`src/rtl/base_rrarb.sv`:
```
// Round-robin arbiter with grant lock: merges `ways` valid/ready channels onto one output.
// Optional BASE_RRARB_LAST_EN adds i_last and holds the grant for a whole packet.
module base_rrarb #(
    parameter int ways = 4,
    localparam int encw = ($clog2(ways) > 0) ? $clog2(ways) : 1
) (
    input  logic            clk,
    input  logic            reset,
    input  logic [ways-1:0] i_v,
`ifdef BASE_RRARB_LAST_EN
    input  logic [ways-1:0] i_last,
`endif
    output logic [ways-1:0] i_r,
    output logic            o_v,
    input  logic            o_r,
    output logic [ways-1:0] o_sel,
    output logic [encw-1:0] o_sel_enc
);

    // Handshake: a beat moves when valid & ready are both high on a rising edge;
    // a source holding valid must keep it (and its data) until it sees ready.

    logic [encw-1:0] ptr;
    logic            lock;
    logic [ways-1:0] lsel;

    logic [ways-1:0] fresh;
    logic            found;
    logic [encw:0]   sum;
    logic [encw-1:0] idx;
    logic [ways-1:0] sel;
    logic [encw-1:0] sel_enc;
    logic [encw-1:0] ptr_next;
    logic            last_beat;

    // Circular search starting at ptr; sum is one bit wider so ways == 2**encw fits.
    always_comb begin
        fresh = '0;
        found = 1'b0;
        sum   = '0;
        idx   = '0;
        for (int i = 0; i < ways; i++) begin
            sum = {1'b0, ptr} + (encw+1)'(i);
            if (sum >= (encw+1)'(ways)) begin
                sum = sum - (encw+1)'(ways);
            end
            idx = sum[encw-1:0];
            if (!found && i_v[idx]) begin
                found      = 1'b1;
                fresh[idx] = 1'b1;
            end
        end
    end

    assign sel = lock ? (lsel & i_v) : fresh;

    always_comb begin
        sel_enc = '0;
        for (int j = 0; j < ways; j++) begin
            if (sel[j]) begin
                sel_enc = sel_enc | encw'(j);
            end
        end
    end

    assign o_sel     = reset ? '0 : sel;
    assign o_sel_enc = reset ? '0 : sel_enc;
    assign o_v       = |o_sel;
    assign i_r       = o_sel & {ways{o_r}};

`ifdef BASE_RRARB_LAST_EN
    assign last_beat = |(i_last & sel);
`else
    assign last_beat = 1'b1;
`endif

    assign ptr_next = (sel_enc == encw'(ways - 1)) ? '0 : sel_enc + encw'(1);

    // A stall or a mid-packet beat keeps the grant; only a last beat rotates priority.
    always_ff @(posedge clk) begin
        if (reset) begin
            ptr  <= '0;
            lock <= 1'b0;
            lsel <= '0;
        end else if (o_v) begin
            if (!o_r || !last_beat) begin
                lock <= 1'b1;
                lsel <= sel;
            end else begin
                lock <= 1'b0;
                lsel <= '0;
                ptr  <= ptr_next;
            end
        end
    end

    locked_way_holds_valid: assert property (@(posedge clk) disable iff (reset) lock |-> |(lsel & i_v));

endmodule

```
`config.mk`:
```
export PLATFORM = asap7
export DESIGN_NAME = base_rrarb
export DESIGN_NICKNAME = d
export VERILOG_FILES = /design/src/rtl/base_rrarb.sv
export SDC_FILE = /design/constraint.sdc
export NUM_CORES = 1
export LEC_CHECK = 0
export BUFFER_PORTS_ARGS = -buffer_cell BUFx2_ASAP7_75t_R
export CAP_MARGIN = 25
export CORE_AREA = 1 1 5.6 5.8
export CORNER = BC
export CTS_CLUSTER_SIZE = 14
export DETAILED_ROUTE_END_ITERATION = 7
export DIE_AREA = 0 0 6.6 6.8
export PLACE_DENSITY = 0.72
export SLEW_MARGIN = 20
export SYNTH_ARGS = -nofsm -noshare
export SYNTH_HDL_FRONTEND = slang
export SYNTH_SLANG_ARGS = --single-unit
```
`constraint.sdc`:
```
# times in ps, capacitances in fF
create_clock -name clk -period 190 [get_ports clk]
set_clock_uncertainty 5 [all_clocks]
set_input_delay 38 -clock clk [delete_from_list [all_inputs] [get_ports clk]]
set_output_delay 38 -clock clk [all_outputs]
set_load 0.5 [all_outputs]
```
==> results.py, run 1 <==
metrics = {
    "outcome": {
        "status": "complete, but fails checks",
        "violations": "negative setup slack",
    },
    "timing": {
        "finalCritPeriodShare_pct": 126,
        "slew_violations": 0,
        "worst_slack_ps": -49.9,
        "setup_viol_count_final": 18,
        "grt_setup_unrepaired": "yes",
        "tightestPinTransition_ps": 48.1,
        "whs_ps": 28.8,
        "finalHoldViolations": 0,
        "fin_setup_tns_ps": -614,
        "max-slew-margin-rel_pct": 85.0,
        "min_period_ps": 240,
        "fmax_mhz": 4170,
    },
    "clocking": {
        "tritoncts": "built",
        "ctsHoldBuffers": 0,
        "clock-sinks": 7,
        "clkLatencyLatePin_ps": 28,
        "cts_made_buffers": 3,
        "htree_num_levels": 1,
        "cts-root-buf": "BUFx2",
        "cts.clk_slew.worst_paths_ps": 12,
        "clockBufferDepth": 2,
    },
    "pwr": {
        "seq_power_share_pct": 22.8,
        "switchingPower_w": 0.000133,
        "intPower_w": 0.000264,
        "leakagePower_nw": 10.9,
        "peakVddDrop_mv": 6.32,
        "swShare_pct": 33.5,
        "comb_power_share_pct": 64.9,
        "pwr_density_cell_nw_per_um2": 27100,
        "power_w": 0.000397,
        "p_clk_share_pct": 12.4,
    },
    "logic_synthesis": {
        "synth_area_leader_cell": "DFFHQNx1",
        "synth.top_cell.area_share_pct": 21.7,
        "netlist-cell-type-count": 29,
        "post-synth-top-count-cell": "INVx1",
        "syn-mean-instance-area_sq_um": 0.113,
        "async_flop_share_pct": 0,
        "synth_area_leaders": "DFFHQNx1 22%, INVx1 7.0%, OAI22x1 6.2%",
        "synthFlopType": "DFFHQNx1",
        "synthTopCellsByCount": "15 x INVx1, 7 x DFFHQNx1, 6 x NOR2x1",
        "yosys_warnings": 1,
        "synth_nets": 90,
        "synth_area_sq_um": 9.39,
        "ys_seq_area_share_pct": 21.7,
        "syn_inst": 83,
        "synth-seq-cells": 7,
    },
    "setup_path": {
        "cp_max_fo": 6,
        "cp.depth": 6,
        "r2r_slack_ps": -34,
        "path_buf_inv": 2,
        "worstSetupPathType": "reg2out",
        "cp_top_family": "flip-flops",
        "path_cells": "BUFx6f > AND3x1 > AO32x1 > OA21x2 > OR3x2 > BUFx3",
        "rr_startpoint": "lock",
        "startpoint_type": "register",
        "slowest_stage": "DFFHQNx2",
        "cpPeakStageDelay_ps": 49,
        "cp.required_ps": 147,
        "end_kind": "output port",
        "ff2ff_path_depth": 8,
        "r2r_end": "lsel[2]",
        "arrival_ps": 197,
    },
    "route": {
        "drt-total-wl_microns": 232,
        "wl_m3_microns": 120,
        "top_layer": "M5",
        "wire_per_inst_microns": 1.44,
        "drc": 0,
        "drt_iter0_drc": 17,
        "vias_per_cell": 5.52,
        "drt_pass1_iterations": 4,
        "vias": 888,
        "ant_nets": 0,
        "m2Wirelength_microns": 77,
        "wl_m4_microns": 25,
    },
    "cells_and_area": {
        "fillers": 109,
        "area_growth_pct": 55.9,
        "n_antenna_cell": 0,
        "regArea_sq_um": 2.06,
        "multi_input_area_sq_um": 6.15,
        "layout-drive-gt1-share_pct": 63.8,
        "nets": 135,
        "final_cell_area_sq_um": 14.6,
    },
    "floorplanning": {
        "die_h_microns": 6.80,
        "start_util_pct": 45.1,
        "dieArea_sq_um": 44.9,
        "io_pins": 18,
        "num_rows": 17,
        "core_area_sq_um": 20.8,
        "fp.dieW_microns": 6.60,
    },
    "worst_hold_path": {
        "hold_depth": 2,
        "min_path_type": "in2reg",
        "min_delay_worst_endpoint": "lsel[1]",
        "min_from": "o_r",
    },
    "placed_design": {
        "portBuffers": 17,
        "dp_slack_ps": -30.8,
        "placed_cell_area_sq_um": 12.5,
        "hpwl_microns": 167,
        "gp_congestion": 0.497,
    },
    "global_route": {
        "grt_first_pass_wirelength_microns": 361,
        "grt_usage_pct": 6.54,
        "grt_max_degree": 13,
        "gr-total-overflow": 0,
        "grt_pass1_vias": 859,
    },
    "run": {
        "cap_violations": 0,
    },
}
[worst max path at each step]
stage | from | endpoint | slack [ps]
after floorplan | lock | lsel[0] | -20
after global placement | i_v[3] | o_v | -30
after detailed placement | i_v[3] | o_v | -31
after CTS | ptr[1] | o_v | -49
after global routing | ptr[1] | o_v | -56
final | lock | o_v | -50
[cell usage in the layout, fill, tap and decap left out, drive strengths merged, types with 2 or more instances in the layout]
cell | synthesis | layout
INV | 15 | 15
AND3 | 4 | 4
OAI21 | 4 | 4
OR4 | 2 | 2
AO32 | 2 | 2
BUF | 9 | 53
NAND2 | 3 | 3
NOR2 | 6 | 6
AND4 | 2 | 2
OAI22 | 4 | 4
AND2 | 5 | 5
OA21 | 3 | 3
OA211 | 5 | 5
AO21 | 3 | 3
DFFHQN | 7 | 7
OR2 | 2 | 2
OR3 | 2 | 2
[area by class of cell]
class,count,share of cell area (%)
multi-input cells,52,42.0
repair buffers,49,30.3
flip-flops and latches,7,14.0
well taps,34,6.77
inverters,15,4.88
clock buffers,4,1.99
[sequential cells by signal, indices dropped and copies added (netlist names)]
name and cells:
lock 1, ptr 2, lsel 4
[cells by family after synthesis]
kind of cell | synth area share [%]
AND/OR/NAND/NOR | 26.6
XOR/XNOR | 1.71
AO/OA/AOI/OAI | 33.5
flip-flops | 21.7
buffers and inverters | 16.5
[stage by stage]
step | std cells | util, %
6_report | 161 | 70.3
5_1_grt | 161 | 70.3
4_1_cts | 156 | 66.6
3_5_place_dp | 144 | 60.1
3_3_place_gp | 144 | 60.1
2_1_floorplan | 83 | -
[what timing repair did]
item,4_1_cts,5_1_grt
setup buffers,8,5
resized for setup,9,12
pin swaps,7,9
setup endpoints to repair,18,18
endpoints found under the hold margin,0,0
[power by group through the flow]
stage               clock network [W]  logic, W  registers (W)
floorplan                           0  0.000144      0.0000863
global placement                    0  0.000181      0.0000912
detailed placement                  0  0.000182      0.0000916
CTS                         0.0000497  0.000223      0.0000892
global route                0.0000517  0.000265      0.0000909
finish                      0.0000491  0.000257      0.0000902
[routing by layer]
metal | global-route usage, % | vias up
M1 | - | 369
M2 | 13.0 | 449
M3 | 14.0 | 54
M4 | 1.81 | 16
M5 | 2.91 | 0
M6 | 0 | 0
M7 | 0 | -
(Power assumes the default switching activity.)
==> inputs of run 2 (changes only) <==
--- a/config.mk
+++ b/config.mk
@@ -5,14 +5,15 @@
 export SDC_FILE = /design/constraint.sdc
 export NUM_CORES = 1
 export LEC_CHECK = 0
+export ABC_AREA = 1
 export BUFFER_PORTS_ARGS = -buffer_cell BUFx2_ASAP7_75t_R
 export CAP_MARGIN = 25
-export CORE_AREA = 1 1 5.6 5.8
+export CORE_AREA = 1 1 6.5 6.7
 export CORNER = BC
 export CTS_CLUSTER_SIZE = 14
 export DETAILED_ROUTE_END_ITERATION = 7
-export DIE_AREA = 0 0 6.6 6.8
-export PLACE_DENSITY = 0.72
+export DIE_AREA = 0 0 7.5 7.7
+export PLACE_DENSITY = 0.74
 export SLEW_MARGIN = 20
 export SYNTH_ARGS = -nofsm -noshare
 export SYNTH_HDL_FRONTEND = slang
==> run 2 against run 1 <==
  * Maximum frequency decreased by 20%
  * First-iteration DRC count increased by 5.9%
  * Hold slack improved by 1.8 ps
  * Critical path type unchanged
  * Sequential share of layout area decreased by 4.1 points
  * The flow still finishes with violations (negative setup slack)
==> results.py, run 2 <==
metrics = {
    "outcome": {
        "status": "complete, but fails checks",
        "violations": "negative setup slack",
    },
    "floorplanning": {
        "start_util_pct": 49.4,
        "core_area_sq_um": 29.5,
        "io_pins": 18,
        "num_rows": 20,
        "fp.dieW_microns": 7.50,
        "die_h_microns": 7.70,
        "dieArea_sq_um": 57.8,
    },
    "timing": {
        "grt_setup_unrepaired": "yes",
        "fin_setup_tns_ps": -1638,
        "max-slew-margin-rel_pct": 89.0,
        "tightestPinTransition_ps": 35.3,
        "fmax_mhz": 3340,
        "finalHoldViolations": 0,
        "min_period_ps": 300,
        "slew_violations": 0,
        "setup_viol_count_final": 18,
        "worst_slack_ps": -110,
        "finalCritPeriodShare_pct": 158,
    },
    "logic_synthesis": {
        "synthFlopType": "DFFHQNx1",
        "post-synth-top-count-cell": "NOR2x1",
        "yosys_warnings": 1,
        "async_flop_share_pct": 0,
        "synth_area_leader_cell": "OAI21x1",
        "ys_seq_area_share_pct": 14.0,
        "synth-seq-cells": 7,
        "synth_nets": 142,
        "synth_area_leaders": "OAI21x1 15%, DFFHQNx1 14%, NOR2x1 12%",
        "syn-mean-instance-area_sq_um": 0.108,
        "syn_inst": 135,
        "netlist-cell-type-count": 22,
        "synth_area_sq_um": 14.6,
        "synthTopCellsByCount": "20 x NOR2x1, 19 x INVx1, 19 x OAI21x1",
        "synth.top_cell.area_share_pct": 15.2,
    },
    "global_route": {
        "grt_usage_pct": 6.95,
        "grt_max_degree": 9,
        "gr-total-overflow": 0,
        "grt_first_pass_wirelength_microns": 531,
        "grt_pass1_vias": 1277,
    },
    "cells_and_area": {
        "fillers": 185,
        "nets": 198,
        "fin_cells": 230,
        "final_cell_area_sq_um": 20.6,
        "largest-register": "lsel",
        "area_growth_pct": 41.6,
        "largestRegisters": "lsel (4), ptr (2), lock (1)",
        "layout_commonest_cell": "BUFx3",
        "n_antenna_cell": 0,
        "final_cell_mix": "42 x BUFx3, 19 x NOR2x1, 19 x OAI21x1",
        "largest_reg_flops": 4,
        "layout-drive-gt1-share_pct": 44.7,
    },
    "worst_hold_path": {
        "min_path_type": "reg2reg",
    },
    "pwr": {
        "pwr_density_cell_nw_per_um2": 57900,
        "leakagePower_nw": 14.6,
        "peakVddDrop_mv": 27.9,
    },
    "clocking": {
        "cts.clk_slew.worst_paths_ps": 11,
        "clkLatencyLatePin_ps": 27,
        "clockBufferDepth": 2,
        "htree_num_levels": 1,
        "cts-root-buf": "BUFx2",
        "ctsHoldBuffers": 0,
        "tritoncts": "built",
        "clock-sinks": 7,
        "cts_made_buffers": 3,
    },
    "placed_design": {
        "dp_slack_ps": -77.6,
        "portBuffers": 17,
        "hpwl_microns": 253,
        "dp_cells": 219,
        "placed_cell_area_sq_um": 19.4,
        "gp_congestion": 0.506,
    },
    "setup_path": {
        "cp_max_fo": 7,
        "end_kind": "output port",
        "cpPeakStageDelay_ps": 44,
        "startpoint_type": "register",
        "worstSetupPathType": "reg2out",
        "cp.required_ps": 147,
        "arrival_ps": 257,
        "path_cells": "BUFx3 > XNOR2x2 > NAND2x1 > NAND2x1 > NOR2x2 > NAND3x1 > NAND3x1 > AOI21x1 > NAND2x2 > AOI21x1 > INVx1 > BUFx3",
        "slowest_stage": "DFFHQNx2",
    },
    "route": {
        "drc": 0,
        "vias_per_cell": 5.40,
        "ant_nets": 0,
        "wire_per_inst_microns": 1.29,
        "drt_iter0_drc": 18,
        "drt_pass1_iterations": 2,
        "drt-total-wl_microns": 297,
        "vias": 1243,
    },
    "run": {
        "cap_violations": 0,
    },
}
-- run 2: changes by cell type in the layout (fill, tap and decap cells not counted), moves of 5 or more --
cell / change
AND3x1: +5
NAND2x1: +11
OA211x2: -5
OAI21x1: +15
NAND3x1: +6
NOR2x1: +14
BUFx3: +8
AOI21x1: +9
INVx1: +5
-- run 2: layout make-up --
type	instances	area, sq um	share of cell area [%]
multi-input cells	102	11.1	54.0
repair buffers	55	4.91	23.9
flip-flops and latches	7	2.06	9.98
well taps	40	1.17	5.66
inverters	22	1.05	5.10
clock buffers	4	0.292	1.42
-- run 2: kinds of logic (layout without fill, tap and decap cells) --
| group | count (synthesis) | in the layout | synth area share, % |
|---|---|---|---|
| and+or+nand+nor | 62 | 62 | 43.5 |
| AOI/OAI and AO/OA | 37 | 37 | 28.9 |
| buffers and inverters | 26 | 81 | 10.3 |
| xor gates and xnor gates | 3 | 3 | 3.31 |
| DFF | 7 | 7 | 14.0 |
-- run 2: metrics by stage --
step                util, %  hold WS (ps)  power (W)
finish                 70.0          30.6    0.00119
global route           70.0          31.5    0.00124
CTS                    70.0          30.8    0.00119
detailed placement     66.0          30.5    0.00108
global placement       66.0          30.2    0.00106
floorplan                 -          28.5   0.000804
-- run 2: metal layers --
| layer | routed length (microns) | up-vias | GRT usage, % |
|---|---|---|---|
| M1 | - | 540 | - |
| M2 | 110 | 648 | 13.5 |
| M3 | 168 | 40 | 16.8 |
| M4 | 9 | 15 | 0.919 |
| M5 | 8 | 0 | 1.85 |
| M6 | 0 | 0 | 0 |
| M7 | 0 | - | 0 |
-- run 2: what timing repair did --
action,CTS,global route
setup buffers,8,2
cloned,1,0
pin swaps,6,4
setup endpoints to repair,18,18
resized for setup,12,0
-- run 2: path summary, 6_finish.rpt --
kind	startpoint	end	slack, ps	cells after the start
worst max-delay path	ptr[0]	o_v	-110	12
worst min-delay path	lsel[1]	lsel[1]	31	1
worst max register to register	ptr[0]	ptr[1]	-77	13
worst min register to register	lsel[1]	lsel[1]	31	1
-- run 2: worst max-delay path, delay by kind of cell (launching register included) --
| kind | cells | cell delay (ps) |
|---|---|---|
| compound gates | 2 | 25 |
| buf+inv | 3 | 39 |
| xor+xnor | 1 | 29 |
| simple gates | 6 | 89 |
| flops | 1 | 44 |
-- run 2: report_power, final --
part / switching [W] / internal (W) / leakage (nW) / total, W
logic: 0.000530 / 0.000496 / 13.2 / 0.00103
registers: 0.0000184 / 0.0000996 / 1.18 / 0.000118
clock network: 0.0000208 / 0.0000277 / 0.174 / 0.0000485
total: 0.000570 / 0.000623 / 14.6 / 0.00119
==> inputs of run 3 (changes only) <==
--- a/config.mk
+++ b/config.mk
@@ -10,10 +10,11 @@
 export CAP_MARGIN = 25
 export CORE_AREA = 1 1 6.5 6.7
 export CORNER = BC
-export CTS_CLUSTER_SIZE = 14
+export CTS_CLUSTER_SIZE = 25
 export DETAILED_ROUTE_END_ITERATION = 7
 export DIE_AREA = 0 0 7.5 7.7
 export PLACE_DENSITY = 0.74
+export SETUP_SLACK_MARGIN = 50.0
 export SLEW_MARGIN = 20
 export SYNTH_ARGS = -nofsm -noshare
 export SYNTH_HDL_FRONTEND = slang
==> run 3 against run 2 <==
  * The run still ends with negative setup slack unresolved
  * Count of clock-buffer cells in the layout is the same
  * Critical endpoint unchanged
  * Register-to-register slack worse by 3 ps
  * Worst setup slack about the same
  * Maximum frequency hardly changed
  * Hold slack about the same
  * First-iteration DRC count decreased by 28%
  * Critical path depth did not move
  * Power grew 2.3%
  * Highest routed layer unchanged
  * Global-route usage barely moved
==> results.py, run 3 (synthesized netlist as in run 2, its figures left out) <==
metrics = {
    "timing": {
        "slew_violations": 0,
        "finalCritPeriodShare_pct": 158,
        "whs_ps": 30.6,
        "worst_slack_ps": -110,
        "max-slew-margin-rel_pct": 89.0,
        "grt_setup_unrepaired": "yes",
        "min_period_ps": 300,
        "finalHoldViolations": 0,
        "setup_viol_count_final": 18,
        "fmax_mhz": 3340,
        "tightestPinTransition_ps": 35.3,
    },
    "setup_path": {
        "cpPeakStageDelay_ps": 45,
        "worstSetupPathType": "reg2out",
        "cp_max_fo": 7,
        "arrival_ps": 257,
        "cp.depth": 12,
        "ff2ff_path_depth": 14,
        "path_cells": "BUFx6f > XOR2x2 > OAI21x1 > NAND2x1 > NOR2x2 > NAND3x1 > NAND3x1 > AOI21x1 > NAND2x2 > AOI21x1 > INVx1 > BUFx3",
        "rr_startpoint": "ptr[0]",
        "r2r_end": "lsel[0]",
        "startpoint_type": "register",
        "slowest_stage": "DFFHQNx2",
        "cp.required_ps": 147,
        "cp_top_family": "simple AND/OR/NAND/NOR gates",
        "end_kind": "output port",
        "path_buf_inv": 3,
        "r2r_slack_ps": -81,
    },
    "clocking": {
        "htree_num_levels": 1,
        "cts.clk_slew.worst_paths_ps": 11,
        "clock-sinks": 7,
        "clockBufferDepth": 2,
        "clkLatencyLatePin_ps": 27,
        "cts_made_buffers": 3,
        "tritoncts": "built",
        "cts-root-buf": "BUFx2",
        "ctsHoldBuffers": 0,
    },
    "route": {
        "vias": 1246,
        "wl_m3_microns": 169,
        "drc": 0,
        "drt-total-wl_microns": 297,
        "vias_per_cell": 5.39,
        "wl_m4_microns": 10,
        "wire_per_inst_microns": 1.29,
        "drt_pass1_iterations": 2,
        "drt_iter0_drc": 13,
        "m2Wirelength_microns": 107,
        "ant_nets": 0,
    },
    "pwr": {
        "intPower_w": 0.000645,
        "seq_power_share_pct": 9.7,
        "switchingPower_w": 0.000575,
        "power_w": 0.00122,
        "pwr_density_cell_nw_per_um2": 58700,
        "leakagePower_nw": 14.7,
        "peakVddDrop_mv": 28.0,
        "comb_power_share_pct": 86.4,
        "swShare_pct": 47.1,
        "p_clk_share_pct": 4.0,
    },
    "run": {
        "cap_violations": 0,
    },
    "cells_and_area": {
        "layout_commonest_cell": "BUFx3",
        "largestRegisters": "lsel (4), ptr (2), lock (1)",
        "largest-register": "lsel",
        "fillers": 180,
        "area_growth_pct": 42.7,
        "final_cell_mix": "43 x BUFx3, 19 x NOR2x1, 19 x OAI21x1",
        "n_antenna_cell": 0,
        "largest_reg_flops": 4,
        "nets": 199,
        "layout-drive-gt1-share_pct": 45.0,
        "final_core_util_pct": 70.5,
        "fin_cells": 231,
    },
    "worst_hold_path": {
        "min_path_type": "reg2reg",
        "min_from": "lsel[1]",
        "min_delay_worst_endpoint": "lsel[1]",
        "hold_depth": 1,
    },
    "floorplanning": {
        "io_pins": 18,
        "start_util_pct": 49.4,
        "dieArea_sq_um": 57.8,
        "num_rows": 20,
        "fp.dieW_microns": 7.50,
        "core_area_sq_um": 29.5,
        "die_h_microns": 7.70,
    },
    "outcome": {
        "status": "complete, but fails checks",
        "violations": "negative setup slack",
    },
    "global_route": {
        "grt_pass1_vias": 1276,
        "grt_max_degree": 9,
        "grt_first_pass_wirelength_microns": 529,
        "gr-total-overflow": 0,
        "grt_usage_pct": 6.91,
    },
    "placed_design": {
        "hpwl_microns": 253,
        "gp_congestion": 0.506,
        "portBuffers": 17,
        "dp_cells": 219,
    },
}
## run 3: how the worst max path moves through the flow
stage | to | start
detailed placement | i_r[1] | ptr[0]
global route | o_v | ptr[0]
global placement | i_r[1] | ptr[0]
floorplan | o_v | ptr[0]
CTS | o_v | ptr[0]
finish | o_v | ptr[0]
## run 3: final cells by class
class	count	area [sq um]	share of cell area (%)
Multi-Input combinational cell	102	11.1	53.6
Timing Repair Buffer	56	5.07	24.4
Sequential cell	7	2.06	9.90
Tap cell	40	1.17	5.62
Inverter	22	1.05	5.06
Clock buffer	4	0.292	1.40
## run 3: timing repair
action	4_1_cts	5_1_grt
gates resized for setup	14	1
setup endpoints to repair	18	18
cloned	1	0
setup buffers	7	0
pin swaps	7	4
## run 3: per-layer routing
layer / part of all wire (%) / GRT usage, % / vias up
M7: 0 / 0 / -
M6: 0 / 0 / 0
M5: 2.7 / 1.85 / 0
M4: 3.4 / 0.919 / 15
M3: 57 / 16.7 / 38
M2: 36 / 13.5 / 651
M1: - / - / 542
## run 3: per-stage QoR
step / setup TNS [ps] / worst slack [ps] / area (sq um)
6_report: -1672 / -110 / 20.8
5_1_grt: -1812 / -117 / 20.8
4_1_cts: -1630 / -107 / 20.7
3_5_place_dp: -1262 / -77.6 / 19.4
3_3_place_gp: -1210 / -74.8 / 19.4
2_1_floorplan: -913 / -68.2 / 14.6
## run 3: power groups by stage
stage                     registers, W  logic [W]  clock network [W]
final                         0.000118    0.00105          0.0000484
after global routing          0.000119    0.00110          0.0000505
after CTS                     0.000117    0.00105          0.0000490
after detailed placement      0.000118   0.000957                  0
after global placement        0.000118   0.000946                  0
after floorplan               0.000120   0.000684                  0
